<file path="src/rtl/boundary_loader_pkg.sv">
// Shared definitions for the boundary-cell configuration loader:
// FSM state encoding, default value width and index-width helper.
package boundary_loader_pkg;

  typedef enum logic [1:0] {
    ST_IDLE = 2'd0,
    ST_LOAD = 2'd1,
    ST_RUN  = 2'd2
  } state_e;

  localparam int W_DEFAULT = 8;

  // Bit width needed to index n entries; never narrower than one bit.
  function automatic int idx_w(input int n);
    return (n > 2) ? $clog2(n) : 1;
  endfunction

endpackage

</file>
<file path="src/rtl/boundary_loader_step_tick_divider.sv">
// Free-running step divider: counts 0..TICK_DIV-1 while enabled and
// raises a registered Tick on the cycle the count sits at TICK_DIV-1.
module step_tick_divider #(
  parameter int TICK_DIV = 4
) (
  input  logic Clk,
  input  logic Reset,
  input  logic en,
  input  logic clr,
  output logic Tick
);

  localparam int            CW   = (TICK_DIV > 2) ? $clog2(TICK_DIV) : 1;
  localparam logic [CW-1:0] LAST = CW'(TICK_DIV - 1);

  logic [CW-1:0] r_cnt;
  logic [CW-1:0] w_cnt_nxt;
  logic          r_tick;

  assign w_cnt_nxt = (r_cnt == LAST) ? '0 : r_cnt + CW'(1);

  // Tick is registered from the next count so it lines up with count == LAST.
  always_ff @(posedge Clk or posedge Reset) begin
    if (Reset) begin
      r_cnt  <= '0;
      r_tick <= 1'b0;
    end else if (clr) begin
      r_cnt  <= '0;
      r_tick <= 1'b0;
    end else if (en) begin
      r_cnt  <= w_cnt_nxt;
      r_tick <= (w_cnt_nxt == LAST);
    end else begin
      r_tick <= 1'b0;
    end
  end

  assign Tick = r_tick;

endmodule

</file>
<file path="src/rtl/boundary_loader.sv">
// Boundary-cell configuration front end: assembles NCELLS values from a byte
// stream, commits them atomically with the mode, then paces the step tick.
module boundary_loader
  import boundary_loader_pkg::*;
#(
  parameter int NCELLS   = 4,
  parameter int W        = W_DEFAULT,
  parameter int TICK_DIV = 4
) (
  input  logic                Clk,
  input  logic                Reset,
  input  logic                START,
  input  logic                HALT,
  input  logic                MODE,
  input  logic [W-1:0]        CFG_DATA,
  input  logic                CFG_VALID,
  output logic                CFG_READY,
  output logic [NCELLS*W-1:0] INIT_VALS,
  output logic                VonNeumann,
  output logic                Tick,
  output logic                LOAD_DONE,
  output logic                Busy
);

  localparam int            IW       = idx_w(NCELLS);
  localparam logic [IW-1:0] LAST_IDX = IW'(NCELLS - 1);

  state_e              r_state;
  state_e              w_state_nxt;
  logic [IW-1:0]       r_idx;
  logic [W-1:0]        r_shadow [NCELLS];
  logic                r_pend_mode;
  logic [NCELLS*W-1:0] r_init_vals;
  logic [NCELLS*W-1:0] w_commit_vals;
  logic                r_vn;
  logic                r_load_done;
  logic                w_hs;
  logic                w_last_hs;
  logic                w_load_entry;
  logic                w_div_en;
  logic                w_div_tick;

  assign CFG_READY    = (r_state == ST_LOAD) && !HALT;
  assign w_hs         = CFG_READY && CFG_VALID;
  assign w_last_hs    = w_hs && (r_idx == LAST_IDX);
  assign w_load_entry = (r_state != ST_LOAD) && (w_state_nxt == ST_LOAD);

  always_ff @(posedge Clk or posedge Reset) begin
    if (Reset) r_state <= ST_IDLE;
    else       r_state <= w_state_nxt;
  end

  always_comb begin
    w_state_nxt = r_state;
    case (r_state)
      ST_IDLE: if (START && !HALT) w_state_nxt = ST_LOAD;
      ST_LOAD: begin
        if (HALT)           w_state_nxt = ST_IDLE;
        else if (w_last_hs) w_state_nxt = ST_RUN;
      end
      ST_RUN: begin
        if (HALT)       w_state_nxt = ST_IDLE;
        else if (START) w_state_nxt = ST_LOAD;
      end
      default: w_state_nxt = ST_IDLE;
    endcase
  end

  // The final byte bypasses the shadow so the whole set commits on its handshake.
  always_comb begin
    w_commit_vals = '0;
    for (int i = 0; i < NCELLS; i++) begin
      w_commit_vals[i*W +: W] = (IW'(i) == r_idx) ? CFG_DATA : r_shadow[i];
    end
  end

  always_ff @(posedge Clk or posedge Reset) begin
    if (Reset) begin
      r_idx       <= '0;
      r_pend_mode <= 1'b0;
      r_init_vals <= '0;
      r_vn        <= 1'b0;
      r_load_done <= 1'b0;
      for (int i = 0; i < NCELLS; i++) r_shadow[i] <= '0;
    end else begin
      r_load_done <= w_last_hs;
      if (w_load_entry) begin
        r_idx       <= '0;
        r_pend_mode <= MODE;
      end else if (w_hs) begin
        r_shadow[r_idx] <= CFG_DATA;
        r_idx           <= r_idx + IW'(1);
      end
      if (w_last_hs) begin
        r_init_vals <= w_commit_vals;
        r_vn        <= r_pend_mode;
      end
    end
  end

  assign w_div_en = (r_state == ST_RUN) && !HALT && !START;

  step_tick_divider #(
    .TICK_DIV(TICK_DIV)
  ) u_div (
    .Clk  (Clk),
    .Reset(Reset),
    .en   (w_div_en),
    .clr  (w_last_hs),
    .Tick (w_div_tick)
  );

  // HALT, or a reconfigure START, silences a tick already in flight.
  assign Tick       = w_div_tick && (r_state == ST_RUN) && !HALT && !START;
  assign INIT_VALS  = r_init_vals;
  assign VonNeumann = r_vn;
  assign LOAD_DONE  = r_load_done;
  assign Busy       = (r_state != ST_IDLE);

endmodule

</file>
<file path="config.mk">
export PLATFORM = ihp-sg13g2
export DESIGN_NAME = boundary_loader
export DESIGN_NICKNAME = d
export VERILOG_FILES = /design/src/rtl/boundary_loader_pkg.sv /design/src/rtl/boundary_loader_step_tick_divider.sv /design/src/rtl/boundary_loader.sv
export SDC_FILE = /design/constraint.sdc
export NUM_CORES = 1
export LEC_CHECK = 0
export ABC_CLOCK_PERIOD_IN_PS = 1650
export BUFFER_PORTS_ARGS = -buffer_cell sg13g2_buf_2
export CORE_ASPECT_RATIO = 1.75
export CORE_MARGIN = 20
export CORE_UTILIZATION = 54
export CTS_CLUSTER_DIAMETER = 120
export DETAILED_ROUTE_END_ITERATION = 12
export PLACE_DENSITY = 0.9
export SETUP_SLACK_MARGIN = 0.1
export SLEW_MARGIN = 15
export SYNTH_ARGS = -nofsm -noshare
export SYNTH_HDL_FRONTEND = slang
export SYNTH_SLANG_ARGS = --single-unit
</file>
<file path="constraint.sdc">
create_clock -name Clk -period 1.65 [get_ports Clk]
set_clock_uncertainty 0.1 [all_clocks]
set_input_delay 0.0825 -clock Clk [delete_from_list [all_inputs] [get_ports Clk]]
set_output_delay 0.0825 -clock Clk [all_outputs]
set_load 0.01 [all_outputs]
</file>
* Word-level counts from Yosys, hierarchy flattened
Index checks and enable logic that the tools add are counted.
** Operators by class
- $add $sub $neg :: 2
- Multiplexer cells :: 20
- Reduce and logical (&&, ||, !) cells :: 19
- Equality and inequality tests :: 10
- Bitwise operators :: 2
- Order comparisons :: 2
** Operators with widths (count)
- $mux 8 :: 5
- $bwmux 32 :: 1
- $mux 2 :: 10
- $demux 8 s2 :: 1
- $logic_and 1x1->1 :: 11
- $eq 2x2->1 const B :: 4
- $pmux 2 s3 :: 1
- $reduce_bool 2->1 :: 3
- $add 2x1->2 const B :: 2
- $eq 2x1->1 const B :: 2
- $eq 2x2->1 const A :: 2
- $logic_not 2->1 :: 2
- $ge 3x3->1 const B :: 1
- $lt 3x1->1 const B :: 1
- $not 2->3 :: 1
- $eq 1x2->1 const A :: 1
- $logic_not 1->1 :: 2
- $mux 1 :: 2
- $ne 2x1->1 const B :: 1
- $reduce_and 2->1 :: 1
- $not 1->1 :: 1
** Storage, ports and cells
- Logic and storage cells :: 67
- Input port bits :: 14
- Output and inout port bits :: 37
- Register bits after elaboration :: 74

* Depth between registers and ports, before layout
Gate-level depths: netlist of run 1.
- Depth after elaboration :: 11
- Depth in mapped cells :: 5
- Depth with buffers taken out :: 3

* Cells and area by module
A second synthesis of run 1 with hierarchy kept.
** Unflattened totals
- Cell total of the unflattened synthesis :: 174
- Area total of the unflattened synthesis :: 4817.2 sq um
** Modules (own cells, without submodules)
- boundary_loader :: cells each 162, area an instance 4581.4 sq um, sequential area each 3086.3 sq um, times used 1
- step_tick_divider :: cells each 12, area an instance 235.9 sq um, sequential area each 147.0 sq um, times used 1

* Worst setup path before layout of run 1
No wires, ideal clock.
- Path kind :: register -> register
- Start point :: reg r_state[0]
- End point :: reg r_init_vals[10], in the netlist INIT_VALS[10]
- Path buffers :: 2
- Setup time :: 0.122 ns
- Period minus slack after synthesis :: 1.110 ns
- Path slack :: 0.540 ns
- Data arrival time :: 0.888 ns
- Stages on the path, launching flop included :: 6
- Path through :: dfrbpq_1 -> nor2b_2 -> and4_2 -> buf_16 -> buf_16 -> mux2_1
** Between the ends
- Cells in the longest elaborated chain, start to end :: 4
** RTL lines
- start, declared :: line boundary_loader.sv:28 : state_e r_state;
- start signal, assigned :: line boundary_loader.sv:50 : else r_state <= w_state_nxt;
- $eq 2x1->1 :: line boundary_loader.sv:43 : assign CFG_READY = (r_state == ST_LOAD) && !HALT;
- $logic_and 1x1->1 :: line boundary_loader.sv:43
- $logic_and 1x1->1 :: line boundary_loader.sv:44 : assign w_hs = CFG_READY && CFG_VALID;
- $logic_and 1x1->1 :: line boundary_loader.sv:45 : assign w_last_hs = w_hs && (r_idx == LAST_IDX);
- end signal, assigned :: line boundary_loader.sv:95 : r_init_vals <= w_commit_vals;
- end, declared :: line boundary_loader.sv:33 : logic [NCELLS*W-1:0] r_init_vals;
Every way passes these cells.
A chain may end at the register's enable or synchronous reset.

* Final worst setup path of run 1
- Start point :: reg r_state[0]
- End point :: reg r_init_vals[24], in the netlist INIT_VALS[24]
The elaborated chain is that of the path after synthesis.

==> results of run 1 <==
[cells in the mapped netlist]
cell / n
mux2_1: 54
buf_16: 5
nand3b_1: 2
nand2_1: 3
o21ai_1: 4
dfrbpq_1: 66
nor3_1: 1
and3_1: 2
nor2_1: 3
or2_2: 1
nor2b_2: 2
buf_2: 3
nand4_1: 3
mux2_2: 4
nor2b_1: 2
nand2b_1: 2
and4_2: 1
and4_1: 1
inv_1: 6
nand3_1: 1
a21o_1: 1
a21oi_1: 4
nor4_1: 1
[state kept, by name, summed over array words and instances, names as in the netlist]
register and count:
INIT_VALS 32, LOAD_DONE 1, VonNeumann 1, r_idx 2, r_pend_mode 1, r_shadow 24
r_state 2, u_div.Tick 1, u_div.r_cnt 2
[worst max-delay path by stage]
stage	start	endpoint	slack, ns	cells after the start
after floorplan	Reset	INIT_VALS[0]	0.11	1
after global placement	r_state[0]	INIT_VALS[24]	0.37	4
final	r_state[0]	INIT_VALS[24]	0.29	4
after CTS	r_state[0]	INIT_VALS[24]	0.29	4
after detailed placement	r_state[0]	INIT_VALS[24]	0.30	4
after global routing	r_state[0]	INIT_VALS[8]	0.19	4
[worst reg2reg max path: stages (launching register included)]
cell and delay [ns]:
dfrbpq_1 0.22, nor2b_2 0.19, and4_2 0.29, buf_1 0.23
mux2_2 0.22
[final cells by class]
| type | instances | share of cell area |
|---|---|---|
| multi-input combinational | 92 | 0.2332 |
| sequential | 66 | 0.5369 |
| timing repair buffer | 89 | 0.1467 |
| clock inverter | 14 | 0.01265 |
| inverter | 6 | 0.005423 |
| clock buffer | 17 | 0.06508 |
[cell usage in the layout (no fill, tap or decap), drive strengths merged]
cell type and n:
nand3b 2, nand4 3, and3 2, dlygate4sd3 16, nand2b 2, nor3 1
buf 90, mux2 58, nand2 3, inv 20, a21o 1, or2 1
nor2b 4, nor2 3, o21ai 4, a21oi 4, and4 2, dfrbpq 66
nand3 1, nor4 1
[per-stage QoR]
| stage | instances | hold slack (ns) | total power, uW | utilization |
|---|---|---|---|---|
| final | 284 | 0.2098 | 4138 | 0.6915 |
| after global routing | 284 | 0.2164 | 4265 | 0.6915 |
| after CTS | 284 | 0.2054 | 4163 | 0.6915 |
| after detailed placement | 237 | 0.1588 | 2932 | 0.6077 |
| after global placement | 237 | 0.1701 | 2913 | 0.6077 |
| after floorplan | 172 | 0.03522 | 2814 | - |
[what timing repair did]
action | CTS | global route
hold buffers | 16 | 0
endpoints found under the hold margin | 42 | 0
setup endpoints to repair | 0 | 0
[per-layer routing]
metal	wire [um]	global-route usage
Metal5	0	0
Metal3	2843	0.07785
Metal4	104	0
Metal2	4829	0.1824
[kinds of logic (layout without fill, tap and decap cells)]
kind of cell    after synthesis  in the layout  synth area share
flops                        66             66            0.6566
mux                          58             58            0.2152
simple gates                 25             25           0.05269
buf+inv                      14            126           0.05822
compound gates                9              9           0.01732
[power by group]
group / internal [uW] / total [uW] / switching (uW)
combinational: 198 / 309 / 111
sequential: 2530 / 2630 / 97.4
clock: 755 / 1200 / 445
total: 3480 / 4140 / 653
==> qor.yml, run 1 <==
grt:
  grt_overflow: 0
  antenna_found_initial: 0
  grt_start_max_net_pins: 17
  grt_use_total: 0.06201
  grt_pass1_vias: 1677
  grt_pass1_wl_um: 11960
critical_path:
  timing.rr.start: "r_state[0]"
  critical_path_buf_inv_count: 1
  rr_worst_depth: 4
  cp-end-kind: "flip-flop"
  crit_family: "simple AND/OR/NAND/NOR gates"
  criticalPathCategory: "flip-flop to flip-flop"
  crit_path_max_fanout: 8
  critPathMaxStageDelay_ns: 0.29
  reg2reg_slack_ns: 0.29
  cp.arrival_ns: 1.48
  crit_path_top_delay_cell: "and4_2"
  path_cells: "nor2b_2 -> and4_2 -> buf_1 -> mux2_2"
  worstPathRequired_ns: 1.76
  crit_path_start_kind: "flip-flop"
  timing.rr.end: "INIT_VALS[24]"
logic_synthesis:
  synth_warnings: 1
  ys_seq_elements: 66
  seq_area_frac_synth: 0.6566
  synthTopCellsByArea: "dfrbpq_1 (66%), mux2_1 (20%), buf_16 (4.6%)"
  syn_inst: 172
  netlist_area_um2: 4924
  yosys.area.top_type: "dfrbpq_1"
  synthDistinctLibCells: 23
  synth_top_area_share: 0.6566
  synthesis.nets: 186
  avgSynthCellArea_um2: 28.63
floorplanning:
  rows: 32
  fp.dieH_um: 166.3
  initial_core_util: 0.5654
  die_w_um: 112.2
  core_area_um2: 8709
  tap_cells: 0
  dieArea_um2: 18660
  ios: 51
finish:
  num_antenna_cells: 0
  postLayoutCellArea_um2: 6022
  drive_gt1_frac: 0.2676
  multi_input_area_um2: 1404
  syn_to_final_growth_pct: 22.29
  regArea_um2: 3233
  nets: 286
  fill_cells: 368
place:
  preCtsSetupSlack_ns: 0.2959
  placed_area_um2: 5293
  numPortBuffers: 50
  dp_hpwl_um: 5688
  gp_congestion: 0.4893
route:
  vias_per_cell: 5.750
  ant_nets: 0
  drc: 0
  drt_iter0_markers: 73
  drt-pass1-iter-count: 4
  wl_per_cell_um: 27.38
  wirelength_um: 7777
  vias: 1633
timing:
  fmax_mhz: 734.4
  finalHoldViolations: 0
  layout_min_cycle_time_ns: 1.362
  finalSetupViolCount: 0
  rsz0062_at_grt: "no"
  setup_slack_ns: 0.2884
  drv_fanout: 1
  tightest_slew_ns: 0.2843
  period_share: 0.8252
  slew_headroom: 0.8866
  fin_setup_tns_ns: 0
  drv_slew: 0
hold_path:
  hp-class: "flip-flop to flip-flop"
  hold_start: "u_div.r_cnt[1]"
  worstHoldEndpoint: "u_div.Tick"
  hold_depth: 2
job:
  maxCapViolations: 0
power_and_ir_drop:
  pwr_density_cell_nw_per_um2: 687.1
  ir_drop_uv: 2315
  power_leakage_uw: 0.2178
cts:
  cts_tree: "built"
  cts_resized: 0
  cts_buffers: 17
  post-cts-setup-buffer-count: 0
  root_buffer: "buf_4"
  cts_sinks: 66
  clkSlewWorstSetupHoldPaths_ns: 0.03
  cts_buffer_depth: 2
  cts.htree.levels: 4
  clk_latency_ns: 0.33
run_status:
  outcome: "finished, violations left"
  violations: "fanout limit"
Power figures use the tool's default switching activity.
==> run 2, diff against run 1 <==
--- a/config.mk
+++ b/config.mk
@@ -5,14 +5,15 @@
 export SDC_FILE = /design/constraint.sdc
 export NUM_CORES = 1
 export LEC_CHECK = 0
-export ABC_CLOCK_PERIOD_IN_PS = 1650
+export ABC_AREA = 1
+export ABC_CLOCK_PERIOD_IN_PS = 1200
 export BUFFER_PORTS_ARGS = -buffer_cell sg13g2_buf_2
 export CORE_ASPECT_RATIO = 1.75
 export CORE_MARGIN = 20
-export CORE_UTILIZATION = 54
+export CORE_UTILIZATION = 51
 export CTS_CLUSTER_DIAMETER = 120
 export DETAILED_ROUTE_END_ITERATION = 12
-export PLACE_DENSITY = 0.9
+export PLACE_DENSITY = 0.87
 export SETUP_SLACK_MARGIN = 0.1
 export SLEW_MARGIN = 15
 export SYNTH_ARGS = -nofsm -noshare
==> constraint.sdc (replaced) <==
create_clock -name Clk -period 1.2 [get_ports Clk]
set_clock_uncertainty 0.1 [all_clocks]
set_input_delay 0.06 -clock Clk [delete_from_list [all_inputs] [get_ports Clk]]
set_output_delay 0.06 -clock Clk [all_outputs]
set_load 0.01 [all_outputs]
==> run 2 against run 1 <==
Effect of this change:
- the run still ends with fanout limit unresolved
- worst setup slack worse by 0.26 ns
- critical path depth up 2
- via count up 90%
- first-iteration DRC count rose to 3.6 times the previous value
- critical endpoint is now CFG_READY
- largest power group unchanged
==> qor.yml, run 2 <==
power_and_ir_drop:
  switching_share: 0.2060
  clockPowerShare: 0.281
  power_frac_seq: 0.587
  power_leakage_uw: 0.2634
  pwr_density_cell_nw_per_um2: 776.4
  combPwrFrac: 0.132
  p_int_uw: 4820
  total_power_uw: 6070
  switching_power_uw: 1251
  ir_drop_uv: 10850
critical_path:
  critical_path_buf_inv_count: 5
  crit_top_cell: "buf_16"
  path_depth: 6
  cp-end-kind: "output pin"
  worstPathRequired_ns: 1.04
  crit_family: "buffers and inverters"
  cp.arrival_ns: 1.02
  crit_path_start_kind: "flip-flop"
  criticalPathCategory: "flip-flop to output pin"
  timing.rr.end: "r_shadow[11]"
  crit_path_top_delay_cell: "dfrbpq_2"
  path_cells: "inv_4 -> nor3_2 -> buf_8 -> buf_16 -> buf_16 -> buf_16"
  cp-endpoint: "CFG_READY"
  startpoint: "r_state[0]"
  rr_worst_depth: 8
  timing.rr.start: "r_state[0]"
  crit_path_max_fanout: 3
  reg2reg_slack_ns: 0.04
  critPathMaxStageDelay_ns: 0.21
floorplanning:
  ios: 51
  fp.dieH_um: 181.2
  dieArea_um2: 21870
  initial_core_util: 0.5326
  die_w_um: 120.7
  core_area_um2: 10910
  tap_cells: 0
  rows: 36
timing:
  period_share: 0.9792
  drv_slew: 0
  drv_fanout: 1
  fmax_mhz: 851.0
  layout_min_cycle_time_ns: 1.175
  holdWs_ns: 0.07722
  slew_headroom: 0.9072
  rsz0062_at_grt: "yes"
  setup_slack_ns: 0.02493
  finalHoldViolations: 0
  tightest_slew_ns: 0.2326
  finalSetupViolCount: 0
finish:
  largest_register_ff_count: 32
  final_cell_mix: "nand2_1 (107), dfrbpq_1 (63), buf_2 (63), nand2_2 (60), buf_1 (42)"
  num_antenna_cells: 0
  utilization: 0.7167
  nets: 517
  fill_cells: 468
  drive_gt1_frac: 0.3379
  syn_to_final_growth_pct: 34.57
  postLayoutCellArea_um2: 7818
  layout.cells.most_common: "nand2_1"
logic_synthesis:
  synth_top_area_share: 0.5565
  avgSynthCellArea_um2: 15.74
  yosys.area.top_type: "dfrbpq_1"
  synth_common_cells: "nand2_1 (146), dfrbpq_1 (66), nand4_1 (26)"
  syn_inst: 369
  synthTopCellsByArea: "dfrbpq_1 (56%), nand2_1 (18%), nand4_1 (4.9%)"
  seq_area_frac_synth: 0.5565
  netlist_area_um2: 5810
  synthDistinctLibCells: 22
  synth_warnings: 1
  yosys_most_used_dff: "dfrbpq_1"
  synthesis.nets: 383
  ys_seq_elements: 66
  synth_most_common_cell: "nand2_1"
run_status:
  violations: "fanout limit"
  outcome: "finished, violations left"
cts:
  cts_buffer_depth: 2
  cts_sinks: 66
  clk_latency_ns: 0.34
  cts_tree: "built"
  root_buffer: "buf_4"
  cts.htree.levels: 4
  clkSlewWorstSetupHoldPaths_ns: 0.04
  cts_buffers: 17
route:
  vias: 3099
  highest_layer: "Metal5"
  wirelength_um: 13270
  metal3_length_um: 4719
  vias_per_cell: 6.017
  wl_metal4_um: 850
  wl_per_cell_um: 25.77
  ant_nets: 0
  drt-pass1-iter-count: 4
  wl_metal2_um: 7628
  drc: 0
  drt_iter0_markers: 263
grt:
  grt_pass1_vias: 2698
  antenna_found_initial: 0
  grt_start_max_net_pins: 17
  grt_pass1_wl_um: 18010
  grt_use_total: 0.07702
  grt_overflow: 0
hold_path:
  hp-class: "primary input to flip-flop"
job:
  maxCapViolations: 0
place:
  dp_hpwl_um: 8386
  preCtsSetupSlack_ns: 0.03592
  gp_congestion: 0.5133
  numPortBuffers: 50
  placed_area_um2: 6403
## run 2: cell types whose count changed in the layout (fill, tap and decap cells not counted), moves of 7 or more
cell / change
buf_1: +20
buf_16: +7
buf_2: +12
buf_8: +8
inv_1: +12
mux2_1: -53
nand2_1: +104
nand2_2: +60
nand3_1: +9
nand4_1: +23
nor2_1: +7
o21ai_1: +12
## run 2: kinds of logic after synthesis
kind of cell	after synthesis	synth area share
AND/OR/NAND/NOR	232	0.3301
flip-flops	66	0.5565
buffers and inverters	45	0.07027
AO/OA/AOI/OAI	24	0.03748
XOR/XNOR	1	0.002498
multiplexers	1	0.003123
## run 2: worst register-to-register path, delay by kind of cell (launching register included)
family / cells / stage delay, ns
buf+inv: 4 / 0.41
simple gates: 4 / 0.33
flops: 1 / 0.21
## run 2: power groups by stage
stage / Combinational [uW] / Sequential (uW) / Clock (uW)
final: 801 / 3560 / 1710
after CTS: 699 / 3540 / 1700
after global placement: 620 / 3560 / 0
after global routing: 879 / 3580 / 1810
after detailed placement: 644 / 3570 / 0
after floorplan: 437 / 3550 / 0
## run 2: repair_timing
item / CTS / global route
setup buffers: 3 / 26
setup endpoints to repair: 40 / 58
hold buffers: 13 / 0
pin swaps: 2 / 29
endpoints found under the hold margin: 67 / 0
gates resized for setup: 12 / 75
gates cloned: 0 / 0
## run 2: layout make-up
cell class	count	area, um^2	area share
multi-input cells	258	2317	0.2964
clock inverters	14	76.20	0.009747
inverters	23	141.5	0.01810
clock buffers	17	391.9	0.05013
repair buffers	137	1653	0.2114
flip-flops and latches	66	3239	0.4142
## run 2: how the worst min path moves through the flow
stage          depth (start not counted)   startpoint            end  slack [ns]
5_1_grt                                6         HALT   r_shadow[10]        0.05
6_report                               6         HALT   r_shadow[10]        0.08
4_1_cts                                6         HALT     r_state[0]       -0.01
2_1_floorplan                          2  CFG_DATA[0]  INIT_VALS[24]        0.07
3_5_place_dp                           2         MODE    r_pend_mode        0.16
3_3_place_gp                           2         MODE    r_pend_mode        0.16
## run 2: metrics by stage
stage	setup TNS [ns]	cells
after floorplan	0	369
after global placement	0	442
after detailed placement	0	442
after CTS	0	489
after global routing	-0.01304	515
final	0	515
## run 2: per-layer routing
layer   GRT usage  vias to the layer above
Metal5          0                        -
Metal4          0                        7
Metal3    0.09877                      141
Metal2     0.2224                     1437
Metal1          -                     1514
==> run 3, diff against run 2 <==
--- a/config.mk
+++ b/config.mk
@@ -10,10 +10,11 @@
 export BUFFER_PORTS_ARGS = -buffer_cell sg13g2_buf_2
 export CORE_ASPECT_RATIO = 1.75
 export CORE_MARGIN = 20
-export CORE_UTILIZATION = 51
+export CORE_UTILIZATION = 52
+export CTS_BUF_LIST = sg13g2_buf_4
 export CTS_CLUSTER_DIAMETER = 120
 export DETAILED_ROUTE_END_ITERATION = 12
-export PLACE_DENSITY = 0.87
+export PLACE_DENSITY = 0.88
 export SETUP_SLACK_MARGIN = 0.1
 export SLEW_MARGIN = 15
 export SYNTH_ARGS = -nofsm -noshare
==> run 3 against run 2 <==
Effect of this change:
- the flow still finishes with violations (fanout limit)
- core utilization fell by 0.46 points
- critical path depth grew 2
- sequential share of layout area grew 0.52 points
- largest cell class unchanged
- largest power group unchanged
==> qor.yml, run 3 (synthesized netlist as in run 2, its figures left out) <==
run_status:
  outcome: "finished, violations left"
  violations: "fanout limit"
grt:
  grt_pass1_wl_um: 18340
  grt_start_max_net_pins: 17
  antenna_found_initial: 0
  grt_pass1_vias: 2860
  grt_overflow: 0
  grt_use_total: 0.07916
route:
  drc: 0
  metal3_length_um: 4533
  vias: 2988
  wl_per_cell_um: 24.90
  ant_nets: 0
  wl_metal4_um: 1092
  vias_per_cell: 5.836
  drt-pass1-iter-count: 4
  wirelength_um: 12750
  wl_metal2_um: 7084
  drt_iter0_markers: 202
timing:
  drv_slew: 0
  drv_fanout: 1
  finalSetupViolCount: 0
  fmax_mhz: 847.1
  tightest_slew_ns: 0.2089
  layout_min_cycle_time_ns: 1.180
  period_share: 0.9837
  finalHoldViolations: 0
  slew_headroom: 0.9167
  rsz0062_at_grt: "yes"
cts:
  cts.htree.levels: 4
  cts_sinks: 66
  cts_buffer_depth: 2
  clk_latency_ns: 0.29
  cts_tree: "built"
  cts_buffers: 17
  root_buffer: "buf_4"
  clkSlewWorstSetupHoldPaths_ns: 0.05
critical_path:
  cp-endpoint: "INIT_VALS[23]"
  timing.rr.end: "INIT_VALS[23]"
  criticalPathCategory: "flip-flop to flip-flop"
  path_cells: "inv_4 -> nor2_2 -> nand3_1 -> nor2_2 -> buf_8 -> buf_16 -> nand2_2 -> nand2_2"
  critPathMaxStageDelay_ns: 0.21
  reg2reg_slack_ns: 0.02
  critical_path_buf_inv_count: 3
  startpoint: "r_state[0]"
  crit_path_top_delay_cell: "dfrbpq_2"
  cp-end-kind: "flip-flop"
  cp.arrival_ns: 1.25
  timing.rr.start: "r_state[0]"
  crit_path_start_kind: "flip-flop"
  worstPathRequired_ns: 1.27
  rr_worst_depth: 8
  crit_family: "simple AND/OR/NAND/NOR gates"
  crit_path_max_fanout: 8
  path_depth: 8
finish:
  syn_to_final_growth_pct: 32.92
  nets: 514
  num_antenna_cells: 0
  largest_register_ff_count: 32
  postLayoutCellArea_um2: 7722
  final_cell_mix: "nand2_1 (95), nand2_2 (72), dfrbpq_1 (63), buf_2 (63), buf_1 (35)"
  layout.cells.most_common: "nand2_1"
  drive_gt1_frac: 0.3711
  final_cells: 512
place:
  dp_hpwl_um: 8525
  gp_congestion: 0.5193
  numPortBuffers: 50
  dp.cells: 449
  placed_area_um2: 6457
power_and_ir_drop:
  power_leakage_uw: 0.2581
  ir_drop_uv: 6108
  pwr_density_cell_nw_per_um2: 704.0
floorplanning:
  die_w_um: 119.9
  rows: 36
  fp.dieH_um: 179.8
  dieArea_um2: 21560
  core_area_um2: 10840
  ios: 51
  initial_core_util: 0.5358
  tap_cells: 0
job:
  maxCapViolations: 0
hold_path:
  hp-class: "primary input to asynchronous set/reset pin"
## run 3: cell types whose count changed in the layout (fill, tap and decap cells not counted), moves of 7 or more
| cell | previous run | this run |
|---|---|---|
| buf_1 | 42 | 35 |
| nand2_2 | 60 | 72 |
| buf_8 | 24 | 12 |
| nand2_1 | 107 | 95 |
| buf_4 | 5 | 23 |
## run 3: worst register-to-register path: stages (launching register included)
cell	delay (ns)
dfrbpq_2	0.21
inv_4	0.03
nor2_2	0.06
nand3_1	0.19
nor2_2	0.18
buf_8	0.14
buf_16	0.08
nand2_2	0.05
nand2_2	0.03
## run 3: worst min path at each step
stage                     to  cells after the start   startpoint
2_1_floorplan  INIT_VALS[24]                      2  CFG_DATA[0]
3_3_place_gp     r_pend_mode                      2         MODE
3_5_place_dp     r_pend_mode                      2         MODE
4_1_cts           u_div.Tick                      4         HALT
5_1_grt         r_shadow[28]                      3        Reset
6_report        r_shadow[27]                      3        Reset
## run 3: area by class of cell
cell class	instances	area, um^2
sequential	66	3239
fill	478	3121
multi-input combinational	258	2361
timing repair buffer	134	1664
clock buffer	17	246.8
inverter	23	136.1
clock inverter	14	76.20
## run 3: layer usage
layer / part of all wire / track usage
Metal2: 0.56 / 0.2267
Metal3: 0.36 / 0.1040
Metal4: 0.086 / 0.002474
Metal5: 0.0031 / 0
## run 3: report_power, final
part | internal [uW] | switching (uW)
logic | 342 | 432
clock network | 550 | 559
registers | 3420 | 132
## run 3: what timing repair did
item                                    CTS  global route
hold buffers                             11             1
gates resized for setup                  28            74
pin swaps                                 4            14
setup buffers                            11             9
hold endpoints to repair                 38             2
endpoints found under the setup margin   52            63
## run 3: per-stage QoR
stage	setup WS [ns]	setup TNS [ns]	utilization	power [uW]	hold slack, ns
finish	0.01951	0	0.7122	5436	0.05391
floorplan	0.2149	0	-	3982	0.06874
CTS	0.07306	0	0.6637	5324	-0.04497
detailed placement	-0.03428	-0.1488	0.5955	4212	0.1603
global route	-0.04231	-0.5763	0.7122	5653	0.03383
global placement	0.06928	0	0.5955	4175	0.1597
